`config.mk`:
```
export PLATFORM = asap7
export DESIGN_NAME = product_bcd_conv_flat
export DESIGN_NICKNAME = d
export VERILOG_FILES = /design/src/rtl/product_bcd_conv_pkg.sv /design/src/rtl/product_bcd_conv_if.sv /design/src/rtl/product_bcd_conv_bcd_to_7seg.sv /design/src/rtl/product_bcd_conv.sv /design/src/flat_wrapper.sv
export SDC_FILE = /design/constraint.sdc
export NUM_CORES = 1
export LEC_CHECK = 0
export ABC_AREA = 1
export BUFFER_PORTS_ARGS = -buffer_cell BUFx4_ASAP7_75t_R
export CORE_AREA = 1.2 1.2 8.1 8.3
export CORNER = TC
export CTS_CLUSTER_DIAMETER = 5
export CTS_CLUSTER_SIZE = 30
export DETAILED_ROUTE_END_ITERATION = 7
export DIE_AREA = 0 0 9.3 9.5
export PLACE_DENSITY_LB_ADDON = 0.2
export REMOVE_ABC_BUFFERS = 1
export SETUP_SLACK_MARGIN = 30.0
export SYNTH_ARGS = -nofsm -noshare
export SYNTH_HDL_FRONTEND = slang
export SYNTH_SLANG_ARGS = --single-unit
```
`constraint.sdc`:
```
# times in ps, capacitances in fF
create_clock -name clk -period 440 [get_ports clk]
set_input_delay 110 -clock clk [delete_from_list [all_inputs] [get_ports clk]]
set_output_delay 110 -clock clk [all_outputs]
set_load 1 [all_outputs]
```
`src/rtl/product_bcd_conv_pkg.sv`:
```
// -----------------------------------------------------------------------------
// product_bcd_conv_pkg
// Shared definitions for the product-to-BCD converter:
//   - FSM state encoding (IDLE / SHIFT / DONE)
//   - BCD digit width
//   - 7-segment lookup constants, active-high {g,f,e,d,c,b,a}
// No ports; imported by the interface, the top and the segment decoder.
// -----------------------------------------------------------------------------
package product_bcd_conv_pkg;

  localparam int BCD_W = 4;
  localparam int SEG_W = 7;

  typedef enum logic [1:0] {
    ST_IDLE  = 2'd0,
    ST_SHIFT = 2'd1,
    ST_DONE  = 2'd2
  } state_e;

  // Segment patterns for digits 0..9 packed with digit 0 in the LSBs.
  localparam logic [10*SEG_W-1:0] SEG_LUT = {
    7'h6F, 7'h7F, 7'h07, 7'h7D, 7'h6D,
    7'h66, 7'h4F, 7'h5B, 7'h06, 7'h3F
  };
  localparam logic [SEG_W-1:0] SEG_BLANK = 7'h00;
  localparam logic [SEG_W-1:0] SEG_ZERO  = SEG_LUT[SEG_W-1:0];

endpackage

```
`src/rtl/product_bcd_conv_if.sv`:
```
// -----------------------------------------------------------------------------
// product_bcd_conv_if
// Handshake/data bundle between the multiplier side (master) and the BCD
// converter (slave).
//   start : request conversion of din (master -> slave)
//   din   : binary value to convert   (master -> slave)
//   busy  : converter in SHIFT/DONE   (slave -> master)
//   done  : one-cycle pulse, bcd updated (slave -> master)
//   bcd   : packed BCD result, most significant digit in MSB nibble
//   seg   : per-digit 7-segment patterns, only when SEVEN_SEG_EN is defined
// -----------------------------------------------------------------------------
interface product_bcd_conv_if #(
  parameter int DIN_W  = 8,
  parameter int DIGITS = 3
) ();
  logic              start;
  logic [DIN_W-1:0]  din;
  logic              busy;
  logic              done;
  logic [4*DIGITS-1:0] bcd;
`ifdef SEVEN_SEG_EN
  logic [7*DIGITS-1:0] seg;
`endif

  modport master (
    output start,
    output din,
    input  busy,
    input  done,
    input  bcd
`ifdef SEVEN_SEG_EN
    , input seg
`endif
  );

  modport slave (
    input  start,
    input  din,
    output busy,
    output done,
    output bcd
`ifdef SEVEN_SEG_EN
    , output seg
`endif
  );
endinterface

```
`src/rtl/product_bcd_conv_bcd_to_7seg.sv`:
```
// -----------------------------------------------------------------------------
// product_bcd_conv_bcd_to_7seg  (bcd_to_7seg nibble decoder)
// Combinational decode of one BCD nibble into active-high {g,f,e,d,c,b,a}.
// Nibbles above 9 blank the digit.
//   nibble_i : BCD digit
//   seg_o    : segment pattern
// -----------------------------------------------------------------------------
module product_bcd_conv_bcd_to_7seg
  import product_bcd_conv_pkg::*;
(
  input  logic [BCD_W-1:0] nibble_i,
  output logic [SEG_W-1:0] seg_o
);

  always_comb begin
    seg_o = SEG_BLANK;
    if (nibble_i <= 4'd9) begin
      seg_o = SEG_LUT[int'(nibble_i)*SEG_W +: SEG_W];
    end
  end

endmodule

```
`src/rtl/product_bcd_conv.sv`:
```
// -----------------------------------------------------------------------------
// product_bcd_conv
// Sequential double-dabble converter: turns the multiplier's binary product
// into packed BCD, one input bit per clock. Results are held until the next
// conversion completes; partial results never reach the outputs.
// Optional feature macro: SEVEN_SEG_EN adds a registered 7-segment decode.
// Ports:
//   clk   : system clock, all state on posedge
//   reset : synchronous active-high reset
//   bus   : product_bcd_conv_if.slave (start, din, busy, done, bcd[, seg])
// Parameters:
//   DIN_W  : binary input width (one SHIFT cycle per bit)
//   DIGITS : BCD digits out; 10**DIGITS must exceed 2**DIN_W-1
// -----------------------------------------------------------------------------
module product_bcd_conv
  import product_bcd_conv_pkg::*;
#(
  parameter int DIN_W  = 8,
  parameter int DIGITS = 3
) (
  input  logic                clk,
  input  logic                reset,
  product_bcd_conv_if.slave   bus
);

  localparam int SCR_W = BCD_W * DIGITS;
  localparam int CNT_W = $clog2(DIN_W + 1);
  localparam logic [CNT_W-1:0] CNT_INIT = CNT_W'(DIN_W);

  state_e             state_q;
  logic [CNT_W-1:0]   cnt_q;
  logic [DIN_W-1:0]   shreg_q;
  logic [SCR_W-1:0]   scratch_q;
  logic [SCR_W-1:0]   scratch_adj;
  logic               busy_q;
  logic               done_q;
  logic [SCR_W-1:0]   bcd_q;

  // Add-3 correction: a digit of 5..9 would become >=10 after doubling,
  // so pre-bias it so the shift carries into the next digit.
  function automatic logic [BCD_W-1:0] add3_fix(input logic [BCD_W-1:0] d);
    return (d >= 4'd5) ? d + 4'd3 : d;
  endfunction

  always_comb begin
    scratch_adj = scratch_q;
    for (int i = 0; i < DIGITS; i++) begin
      scratch_adj[i*BCD_W +: BCD_W] = add3_fix(scratch_q[i*BCD_W +: BCD_W]);
    end
  end

`ifdef SEVEN_SEG_EN
  logic [SEG_W*DIGITS-1:0] seg_next;
  logic [SEG_W*DIGITS-1:0] seg_q;

  for (genvar g = 0; g < DIGITS; g++) begin : g_seg
    product_bcd_conv_bcd_to_7seg u_dec (
      .nibble_i (scratch_q[g*BCD_W +: BCD_W]),
      .seg_o    (seg_next[g*SEG_W +: SEG_W])
    );
  end

  assign bus.seg = seg_q;
`endif

  // FSM with registered outputs; reset also clears the datapath so a
  // reset mid-conversion leaves nothing stale behind.
  always_ff @(posedge clk) begin
    if (reset) begin
      state_q   <= ST_IDLE;
      cnt_q     <= '0;
      shreg_q   <= '0;
      scratch_q <= '0;
      busy_q    <= 1'b0;
      done_q    <= 1'b0;
      bcd_q     <= '0;
`ifdef SEVEN_SEG_EN
      seg_q     <= {DIGITS{SEG_ZERO}};
`endif
    end else begin
      done_q <= 1'b0;
      case (state_q)
        ST_IDLE: begin
          if (bus.start) begin
            shreg_q   <= bus.din;
            scratch_q <= '0;
            cnt_q     <= CNT_INIT;
            busy_q    <= 1'b1;
            state_q   <= ST_SHIFT;
          end
        end
        ST_SHIFT: begin
          // Correct first, then shift; the top scratch bit falls off,
          // which cannot happen while the DIGITS sizing rule holds.
          {scratch_q, shreg_q} <= {scratch_adj, shreg_q} << 1;
          cnt_q <= cnt_q - CNT_W'(1);
          if (cnt_q == CNT_W'(1)) begin
            state_q <= ST_DONE;
          end
        end
        ST_DONE: begin
          bcd_q   <= scratch_q;
`ifdef SEVEN_SEG_EN
          seg_q   <= seg_next;
`endif
          done_q  <= 1'b1;
          busy_q  <= 1'b0;
          state_q <= ST_IDLE;
        end
        default: begin
          busy_q  <= 1'b0;
          state_q <= ST_IDLE;
        end
      endcase
    end
  end

  assign bus.busy = busy_q;
  assign bus.done = done_q;
  assign bus.bcd  = bcd_q;

endmodule

```
`src/flat_wrapper.sv`:
```
// flat-port wrapper written by rule: the top's interface ports become plain ports
module product_bcd_conv_flat import product_bcd_conv_pkg::*;
#(
  parameter int DIN_W  = 8,
  parameter int DIGITS = 3
)
  (clk, reset, bus_start, bus_din, bus_busy, bus_done, bus_bcd);
  product_bcd_conv_if #(.DIN_W(DIN_W), .DIGITS(DIGITS)) bus_i ();
  input  logic clk;
  input  logic reset;
  input wire logic [$bits(bus_i.start)-1:0] bus_start;
  input wire logic [$bits(bus_i.din)-1:0] bus_din;
  output wire logic [$bits(bus_i.busy)-1:0] bus_busy;
  output wire logic [$bits(bus_i.done)-1:0] bus_done;
  output wire logic [$bits(bus_i.bcd)-1:0] bus_bcd;
  assign bus_i.start = bus_start;
  assign bus_i.din = bus_din;
  assign bus_busy = bus_i.busy;
  assign bus_done = bus_i.done;
  assign bus_bcd = bus_i.bcd;
  product_bcd_conv #(.DIN_W(DIN_W), .DIGITS(DIGITS)) u_core (.clk(clk), .reset(reset), .bus(bus_i));
endmodule
```
# Word-level counts from Yosys, hierarchy flattened
# Cells that the tools add are included.
# totals
regBits	40
output_inout_bits	14
elab_cells	40
# op_classes
n_addsub	4
magnitude_cmp	3
n_eq_ne	5
mux	15
bitwise	1
n_reduce_logical	5
# op_table
operator	n
$pmux 12 s2	1
$pmux 8 s2	1
$ge 4x3->1 const B	3
$mux 12	1
$mux 4	3
$add 4x2->4 const B	2
$mux 8	1
$pmux 4 s2	1
$reduce_and 2->1	3
$eq 4x1->1 const B	1
$mux 2	2
$pmux 2 s2	1
$sub 4x1->4 const B	1
$add 3x2->3 const B	1
$mux 3	1
$eq 2x1->1 const B	1
$eq 2x2->1 const B	1
$logic_not 2->1	1
$mux 1	2
$ne 2x1->1 const B	1
$ne 2x2->1 const B	1
$pmux 1 s2	1
$reduce_bool 2->1	1
$not 1->1	1

# Longest topological paths before layout
# Gate-level depths: netlist (run 1).
# depth
ltp_word	3
ltp_mapped	7
ltp_nobuf	6

# Worst setup path before layout (run 1)
# No wires, ideal clock.
# synth_timing
path_kind	in2reg
startpoint	input reset
endpoint	register u_core.scratch_q[8]
setup_ps	21.4
arrival_time_ps	234.3
required_time_ps	418.6
path_slack_ps	184.4
cell_stages	5
n_path_buf	1
cell_sequence	BUFx3 -> NOR2x1 -> INVx2 -> AO21x1 -> OAI21x1
# synth_rtl
item	line	source
start, declared	flat_wrapper.sv:10	input logic reset;
end signal, assigned	product_bcd_conv.sv:95	{scratch_q, shreg_q} <= {scratch_adj, shreg_q} << 1;
end, declared	product_bcd_conv.sv:33	logic [SCR_W-1:0] scratch_q;

# Worst setup path after layout (run 1)
# layout_timing
startpoint	register u_core.state_q[0]
endpoint	register u_core.bcd_q[0] (netlist: u_core.bus.bcd[0])
# layout_between
elab_chain_len	1
# layout_rtl
item	line	source
start, declared	product_bcd_conv.sv:30	state_e state_q;
start signal, assigned	product_bcd_conv.sv:70	state_q <= ST_IDLE;
start signal, assigned	product_bcd_conv.sv:89	state_q <= ST_SHIFT;
start signal, assigned	product_bcd_conv.sv:98	state_q <= ST_DONE;
$eq 2x2->1	product_bcd_conv.sv:82	case (state_q)
end signal, assigned	product_bcd_conv.sv:102	bcd_q <= scratch_q;
end, declared	product_bcd_conv.sv:37	logic [SCR_W-1:0] bcd_q;
# No other way between the ends.
# A chain may end at the register's enable or synchronous reset.

==> reports/qor.yml, run 1 <==
sta:
  fin_skew_ps: 5.91
  finalSetupViolations: 0
  fin_crit_ps: 273
  drv_slew: 0
  rsz0062_at_grt: "no"
  fin_tns_setup_ps: 0
  hold_violations: 0
  fmax_ghz: 3.67
  tightest_slew_ps: 216
  relSlewSlack_pct: 32.4
  fin_crit_sh_pct: 62.0
floorplanning:
  die_x_um: 9.30
  die_h_um: 9.50
  rows: 25
  core_area_um2: 46.3
  design.die.area_um2: 88.4
  ios: 25
  start_util_pct: 61.1
setup_path:
  required_ps: 480
  cp-end-kind: "register"
  cp_num_buf_inv: 0
  critPathArrivalTime_ps: 313
  path_class: "register to register"
  cp_slowest_cell: "NAND2x1"
  cp-start-kind: "register"
  path_delay_family: "simple AND/OR/NAND/NOR gates"
  worst-path-max-fanout: 25
  max_stage_delay_ps: 110
  crit_chain: "NAND2x1, OA211x2"
place:
  numPortBuffers: 24
  dp.cells: 281
  hpwl_um: 312
  gp_routability_congestion: 0.485
logic_synthesis:
  yosys_warnings: 1
  synth.avg_cell_area_um2: 0.132
  syn_area_um2: 28.3
  synth_top_area_share_pct: 41.2
  synth.area.top_cells: "DFFHQNx1 41%, NAND2x1 11%, OAI21x1 7.8%, OAI22x1 6.2%, INVx1 5.1%"
  ys_seq_area_share_pct: 41.2
  synth.distinct_cells: 28
  ys_seq_elements: 40
  yosysTopAreaCell: "DFFHQNx1"
  syn_inst: 214
clock_network:
  cts_max_level: 2
  cts.clk_slew.worst_paths_ps: 38
  clockRootBuffer: "BUFx2"
  tritoncts: "done"
  numCtsBuffers: 5
  clkSinkCount: 40
  clk_latency_ps: 55
  cts-resized-gates: 0
  hold_buffers: 0
  postCtsSetupRepairBufs: 0
  clk_path_buf_depth: 2
global_route:
  grt.total_usage_pct: 6.22
  grt_pass1_vias: 1680
  use_m2_pct: 13.2
  grt.busiest_layer: "M2"
  use_m3_pct: 12.4
  grt-ovfl-total: 0
  grt_max_degree: 26
  grt_pass1_wl_um: 718
  use_m4_pct: 2.19
flow_run:
  cap_viol_max_count: 0
route:
  num_vias: 1723
  ant_nets: 0
  wl_per_cell_um: 1.40
  dr.pass1.iters: 2
  viasPerCell: 5.96
  drt-initial-drc-count: 38
  wl_um: 405
  drt_drc_violations_left: 0
pwr:
  p_clk_share_pct: 28.6
  switching_share_pct: 27.3
  internal_power_mw: 0.148
  pwr-share-seq_pct: 57.4
  p_comb_share_pct: 14.0
  ir_worst_vdd_uv: 1410
  p_leak_nw: 29.0
  p_sw_mw: 0.0558
  p_per_area_nw_per_um2: 6370
worst_hold_path:
  hold_class: "register to register"
cells_and_area:
  syn2layout_area_growth_pct: 13.3
  layout.nets: 249
  drive_above_1_share_pct: 25.9
  final_cell_mix: "40 x DFFHQNx1, 37 x NAND2x1, 33 x INVx1, 24 x BUFx4, 19 x OAI21x1"
  final_cells: 289
  num-fill-cells: 273
  antenna_cells: 0
  layout_commonest_cell: "DFFHQNx1"
outcome:
  status: "completed"
==> final timing paths <==
check	to	startpoint	cells past startpoint	slack, ps
worst max-delay path	u_core.bus.bcd[0]	u_core.state_q[0]	2	167
worst min-delay path	u_core.scratch_q[10]	u_core.scratch_q[10]	1	52
worst max register to register	u_core.bus.bcd[0]	u_core.state_q[0]	2	167
worst min register to register	u_core.scratch_q[10]	u_core.scratch_q[10]	1	52
==> flip-flops by register name, indices dropped and copies added, names as in the netlist <==
register          cells
u_core.bus.bcd       12
u_core.bus.busy       1
u_core.bus.done       1
u_core.cnt_q          4
u_core.scratch_q     12
u_core.shreg_q        8
u_core.state_q        2
==> cell usage after synthesis <==
library cell / number
NAND2x2: 1
INVx2: 1
DFFHQNx1: 40
BUFx2: 2
BUFx6f: 1
INVx1: 33
XNOR2x2: 2
INVx4: 2
NAND2x1: 37
AO21x1: 6
AND2x2: 4
AND3x1: 2
AND4x1: 1
NAND3x1: 3
OA21x2: 3
OAI21x1: 19
INVx3: 1
NOR2x2: 1
NOR2x1: 13
OAI22x1: 12
AOI21x1: 8
XOR2x2: 3
BUFx3: 2
OA211x2: 12
BUFx12f: 1
OR3x1: 2
BUFx4f: 1
NOR3x1: 1
==> power groups by stage <==
stage               sequential (mW)  clock, mW  combinational (mW)
finish                        0.117     0.0584              0.0286
global route                  0.117     0.0619              0.0304
CTS                           0.117     0.0597              0.0287
detailed placement            0.122          0              0.0287
global placement              0.122          0              0.0285
floorplan                     0.122          0              0.0223
==> kinds of logic (layout without fill, tap and decap cells) <==
kind of cell           count (synthesis)  in the layout  share of synthesized area (%)
AO/OA/AOI/OAI                         60             60                           25.2
XOR/XNOR                               5              5                           2.83
buffers and inverters                 44             69                           9.17
flip-flops                            40             40                           41.2
AND/OR/NAND/NOR                       65             65                           21.6
==> layer usage <==
metal,wire length [um],vias up
M1,-,739
M2,173,905
M3,197,59
M4,20,20
M5,14,0
M6,0,0
M7,0,-
==> area by class of cell <==
class / count / area [um2] / share of cell area, %
multi-input combinational: 130 / 14.0 / 43.8
sequential: 40 / 11.7 / 36.4
timing repair buffer: 24 / 2.45 / 7.64
inverter: 37 / 1.75 / 5.45
tap: 50 / 1.46 / 4.55
clock buffer: 7 / 0.642 / 2.00
clock inverter: 1 / 0.0729 / 0.227
==> metrics by stage <==
| step | total power [mW] | utilization [%] | instance area (um2) | hold WS (ps) | worst slack, ps |
|---|---|---|---|---|---|
| floorplan | 0.144 | - | 27.5 | 51.1 | 191 |
| global placement | 0.150 | 67.7 | 31.4 | 52.9 | 155 |
| detailed placement | 0.151 | 67.7 | 31.4 | 53.7 | 150 |
| CTS | 0.206 | 69.3 | 32.1 | 52.1 | 169 |
| global route | 0.210 | 69.3 | 32.1 | 54.6 | 156 |
| finish | 0.204 | 69.3 | 32.1 | 52.0 | 167 |
Note: power is estimated with default switching activity, not from simulation.
==> run 2, diff against run 1 <==
Settings changed: CORE_AREA 1.2 1.2 8.1 8.3 to 1.2 1.2 8.3 8.5, DIE_AREA 0 0 9.3 9.5 to 0 0 9.5 9.7.
Clock period 440 ps to 260 ps, I/O delays scaled along.
==> run 2 against run 1 <==
Against the previous run: utilization is 2.6 points lower; non-clock buffer count is 7 higher; worst setup slack worse by 130 ps; critical endpoint is now bus_bcd[2].
==> reports/qor.yml, run 2 (synthesized netlist as in run 1, its figures left out) <==
cells_and_area:
  drive_above_1_share_pct: 28.9
  multi_input_area_um2: 14.0
  layout_commonest_cell: "DFFHQNx1"
  post-route-cell-area_um2: 32.9
  syn2layout_area_growth_pct: 16.1
  antenna_cells: 0
  final_cell_mix: "38 x DFFHQNx1, 37 x NAND2x1, 33 x INVx1, 24 x BUFx4, 19 x OAI21x1"
  regArea_um2: 11.7
  final_util_pct: 66.7
  num-fill-cells: 286
  layout.nets: 256
worst_hold_path:
  worstHoldStart: "reset"
  hold_class: "input port to register"
  hold_depth: 2
setup_path:
  crit_chain: "INVx1, BUFx4"
  reg2reg_depth: 5
  path_class: "register to primary output"
  critPathArrivalTime_ps: 156
  cp_slowest_cell: "DFFHQNx1"
  crit_cells: 2
  r2r_start: "u_core.state_q[0]"
  worst-path-max-fanout: 2
  required_ps: 195
  cp-end-kind: "primary output"
  cp-start-kind: "register"
  cp_num_buf_inv: 2
  max_stage_delay_ps: 64
  cp-startpoint: "u_core.bus.bcd[2]"
  path_delay_family: "flip-flops"
clock_network:
  clkSinkCount: 40
  cts_max_level: 2
  clockRootBuffer: "BUFx2"
  clk_path_buf_depth: 2
  cts.clk_slew.worst_paths_ps: 38
  clk_latency_ps: 55
  numCtsBuffers: 5
  tritoncts: "done"
route:
  wl_um: 415
  drt-initial-drc-count: 34
  wl_per_cell_um: 1.39
  drt_drc_violations_left: 0
  dr.pass1.iters: 3
  viasPerCell: 5.89
  num_vias: 1755
  ant_nets: 0
sta:
  hold_violations: 0
  fin_crit_sh_pct: 84.9
  fin_tns_setup_ps: 0
  fmax_ghz: 4.53
  relSlewSlack_pct: 75.7
  drv_slew: 0
  finalSetupViolations: 0
  fin_skew_ps: 5.10
  fin_crit_ps: 221
  rsz0062_at_grt: "no"
  tightest_slew_ps: 77.6
place:
  numPortBuffers: 24
  hpwl_um: 312
  placed_cell_area_um2: 31.9
  gp_routability_congestion: 0.503
floorplanning:
  start_util_pct: 57.4
  design.die.area_um2: 92.2
  rows: 26
  die_h_um: 9.70
  die_x_um: 9.50
  ios: 25
  core_area_um2: 49.3
pwr:
  p_total_mw: 0.350
  ir_worst_vdd_uv: 2140
  p_leak_nw: 30.3
  p_per_area_nw_per_um2: 10700
global_route:
  grt.total_usage_pct: 6.08
  grt_pass1_wl_um: 738
  grt_pass1_vias: 1761
  grt_max_degree: 26
  grt-ovfl-total: 0
flow_run:
  cap_viol_max_count: 0
outcome:
  status: "completed"
## run 2: where the power goes
part	leakage, nW	switching [mW]	internal, mW	total (mW)
sequential	8.96	0.00764	0.190	0.198
combinational	20.5	0.0296	0.0216	0.0512
clock	0.793	0.0599	0.0410	0.101
## run 2: final cells by class
class                   instances  area share (%)
clock buffers                   7            1.95
clock inverters                 1           0.222
flip-flops and latches         40            35.6
well taps                      52            4.61
multi-input cells             130            42.7
repair buffers                 31            9.58
inverters                      37            5.32
## run 2: what timing repair did
action | 4_1_cts | 5_1_grt
setup buffers | 2 | 0
hold buffers | 0 | 0
resized for setup | 2 | 1
pin swaps | 1 | 0
endpoints found under the setup margin | 12 | 5
## run 2: final timing paths
check                          to  slack, ps
max                    bus_bcd[2]         39
min               u_core.cnt_q[0]         31
max reg2reg     u_core.shreg_q[5]         44
min reg2reg  u_core.scratch_q[10]         51
## run 2: metal layers
layer | wire length (um) | track usage [%]
M6 | 0 | 0
M3 | 209 | 11.9
M7 | 0 | 0
M4 | 27 | 2.60
M2 | 163 | 12.8
M5 | 16 | 2.31
## run 2: through the flow
stage | setup slack (ps) | hold WS [ps] | cells
after CTS | 38.2 | 30.8 | 298
after detailed placement | 17.9 | 53.0 | 288
after floorplan | 10.6 | 51.1 | 207
final | 39.3 | 31.2 | 298
after global routing | 30.6 | 27.9 | 298
after global placement | 21.0 | 52.8 | 288
==> run 3, diff against run 2 <==
Settings changed: CORE_AREA 1.2 1.2 8.3 8.5 to 1.2 1.2 8.7 8.9, DIE_AREA 0 0 9.5 9.7 to 0 0 9.9 10.1.
Clock period 260 ps to 180 ps, I/O delays scaled along.
==> run 3 against run 2 <==
Against the previous run: the run now ends with negative setup slack unresolved; clock-buffer cell count grew 1; wire length grew 13%; hold slack lost 18 ps; register-to-register slack lost 61 ps; critical path type is now register to register; largest power group unchanged.
==> reports/qor.yml, run 3 (synthesized netlist as in run 1, its figures left out) <==
place:
  numPortBuffers: 24
  hpwl_um: 347
  dpl_worst_slack_ps: -20.8
  placed_cell_area_um2: 34.9
  gp_routability_congestion: 0.514
outcome:
  failed_checks: "negative setup slack"
  status: "complete, but fails checks"
route:
  wl_m2_um: 182
  drt-initial-drc-count: 26
  wl_per_cell_um: 1.34
  wl_m4_um: 31
  num_vias: 1988
  dr.pass1.iters: 3
  wl_um: 470
  routed-wl-m3_um: 241
  drt_drc_violations_left: 0
  ant_nets: 0
  viasPerCell: 5.68
floorplanning:
  start_util_pct: 52.1
  core_area_um2: 54.3
  die_h_um: 10.1
  ios: 25
  design.die.area_um2: 100
  die_x_um: 9.90
  rows: 27
pwr:
  p_per_area_nw_per_um2: 14900
  p_leak_nw: 40.7
  ir_worst_vdd_uv: 4270
cells_and_area:
  antenna_cells: 0
  regArea_um2: 11.7
  final_cell_mix: "51 x BUFx3, 39 x DFFHQNx1, 34 x NAND2x1, 32 x INVx1, 19 x OAI21x1"
  multi_input_area_um2: 14.4
  layout_commonest_cell: "BUFx3"
  num-fill-cells: 267
  post-route-cell-area_um2: 38.4
  layout.nets: 306
  syn2layout_area_growth_pct: 35.6
  drive_above_1_share_pct: 42.6
flow_run:
  cap_viol_max_count: 0
setup_path:
  cp_slowest_cell: "DFFHQNx2"
  required_ps: 220
  worst-path-max-fanout: 7
  max_stage_delay_ps: 82
  critPathArrivalTime_ps: 237
  cp-start-kind: "register"
  path_class: "register to register"
  cp-end-kind: "register"
  crit_chain: "INVx3, NAND2x2, NOR2x1, INVx2, AO21x1, OAI21x1"
clock_network:
  numCtsBuffers: 5
  clk_path_buf_depth: 2
  hold_buffers: 0
  clockRootBuffer: "BUFx2"
  cts.clk_slew.worst_paths_ps: 36
  cts_max_level: 2
  clk_latency_ps: 54
  clkSinkCount: 40
  tritoncts: "done"
sta:
  fin_skew_ps: 5.15
  fmax_ghz: 5.08
  finalSetupViolations: 52
  tightest_slew_ps: 55.7
  whs_ps: 13.6
  rsz0062_at_grt: "yes"
  drv_slew: 0
  fin_tns_setup_ps: -548
  fin_crit_sh_pct: 109
  fin_crit_ps: 197
  hold_violations: 0
  worst_slack_ps: -16.8
  relSlewSlack_pct: 82.6
global_route:
  grt_max_degree: 16
  grt_pass1_vias: 1924
  grt_pass1_wl_um: 817
  grt.total_usage_pct: 6.28
  grt-ovfl-total: 0
worst_hold_path:
  hold_class: "input port to register"
-- run 3: through the flow --
step | util [%] | std cells | power [mW]
global route | 70.6 | 350 | 0.585
finish | 70.6 | 350 | 0.570
CTS | 69.1 | 341 | 0.568
detailed placement | 64.3 | 321 | 0.385
global placement | 64.3 | 321 | 0.385
floorplan | - | 207 | 0.351
-- run 3: critical path: cells and delay by family, from the launching register on --
family | cells | cell delay (ps)
compound gates | 2 | 39
simple gates | 2 | 26
buf+inv | 2 | 36
flops | 1 | 82
-- run 3: metal layers --
layer | track usage, % | share of wire, % | vias to the layer above
M7 | 0 | 0 | -
M6 | 0 | 0 | 0
M5 | 1.92 | 3.0 | 0
M4 | 2.38 | 6.6 | 16
M3 | 13.0 | 51 | 60
M2 | 13.2 | 39 | 1060
M1 | - | - | 852
-- run 3: worst paths after layout --
path | start | end | slack [ps] | depth (start not counted)
worst max-delay path | u_core.state_q[0] | u_core.scratch_q[8] | -17 | 6
worst max register to register | u_core.state_q[0] | u_core.scratch_q[8] | -17 | 6
worst min register to register | u_core.scratch_q[10] | u_core.scratch_q[10] | 52 | 1
worst min-delay path | bus_din[2] | u_core.shreg_q[2] | 14 | 3
-- run 3: report_power, final --
group | switching, mW | internal [mW]
Sequential | 0.00858 | 0.275
Combinational | 0.0514 | 0.0490
Clock | 0.0875 | 0.0987
Total | 0.147 | 0.423
-- run 3: what timing repair did --
action,4_1_cts,5_1_grt
pin swaps,9,3
setup endpoints to repair,54,54
setup buffers,12,9
endpoints found under the hold margin,0,0
gates cloned,0,0
resized for setup,22,1
-- run 3: cell type report --
type / instances / area share, %
clock buffer: 8 / 2.58
sequential: 40 / 30.4
multi-input combinational: 130 / 37.4
tap: 54 / 4.10
timing repair buffer: 81 / 20.8
inverter: 37 / 4.64
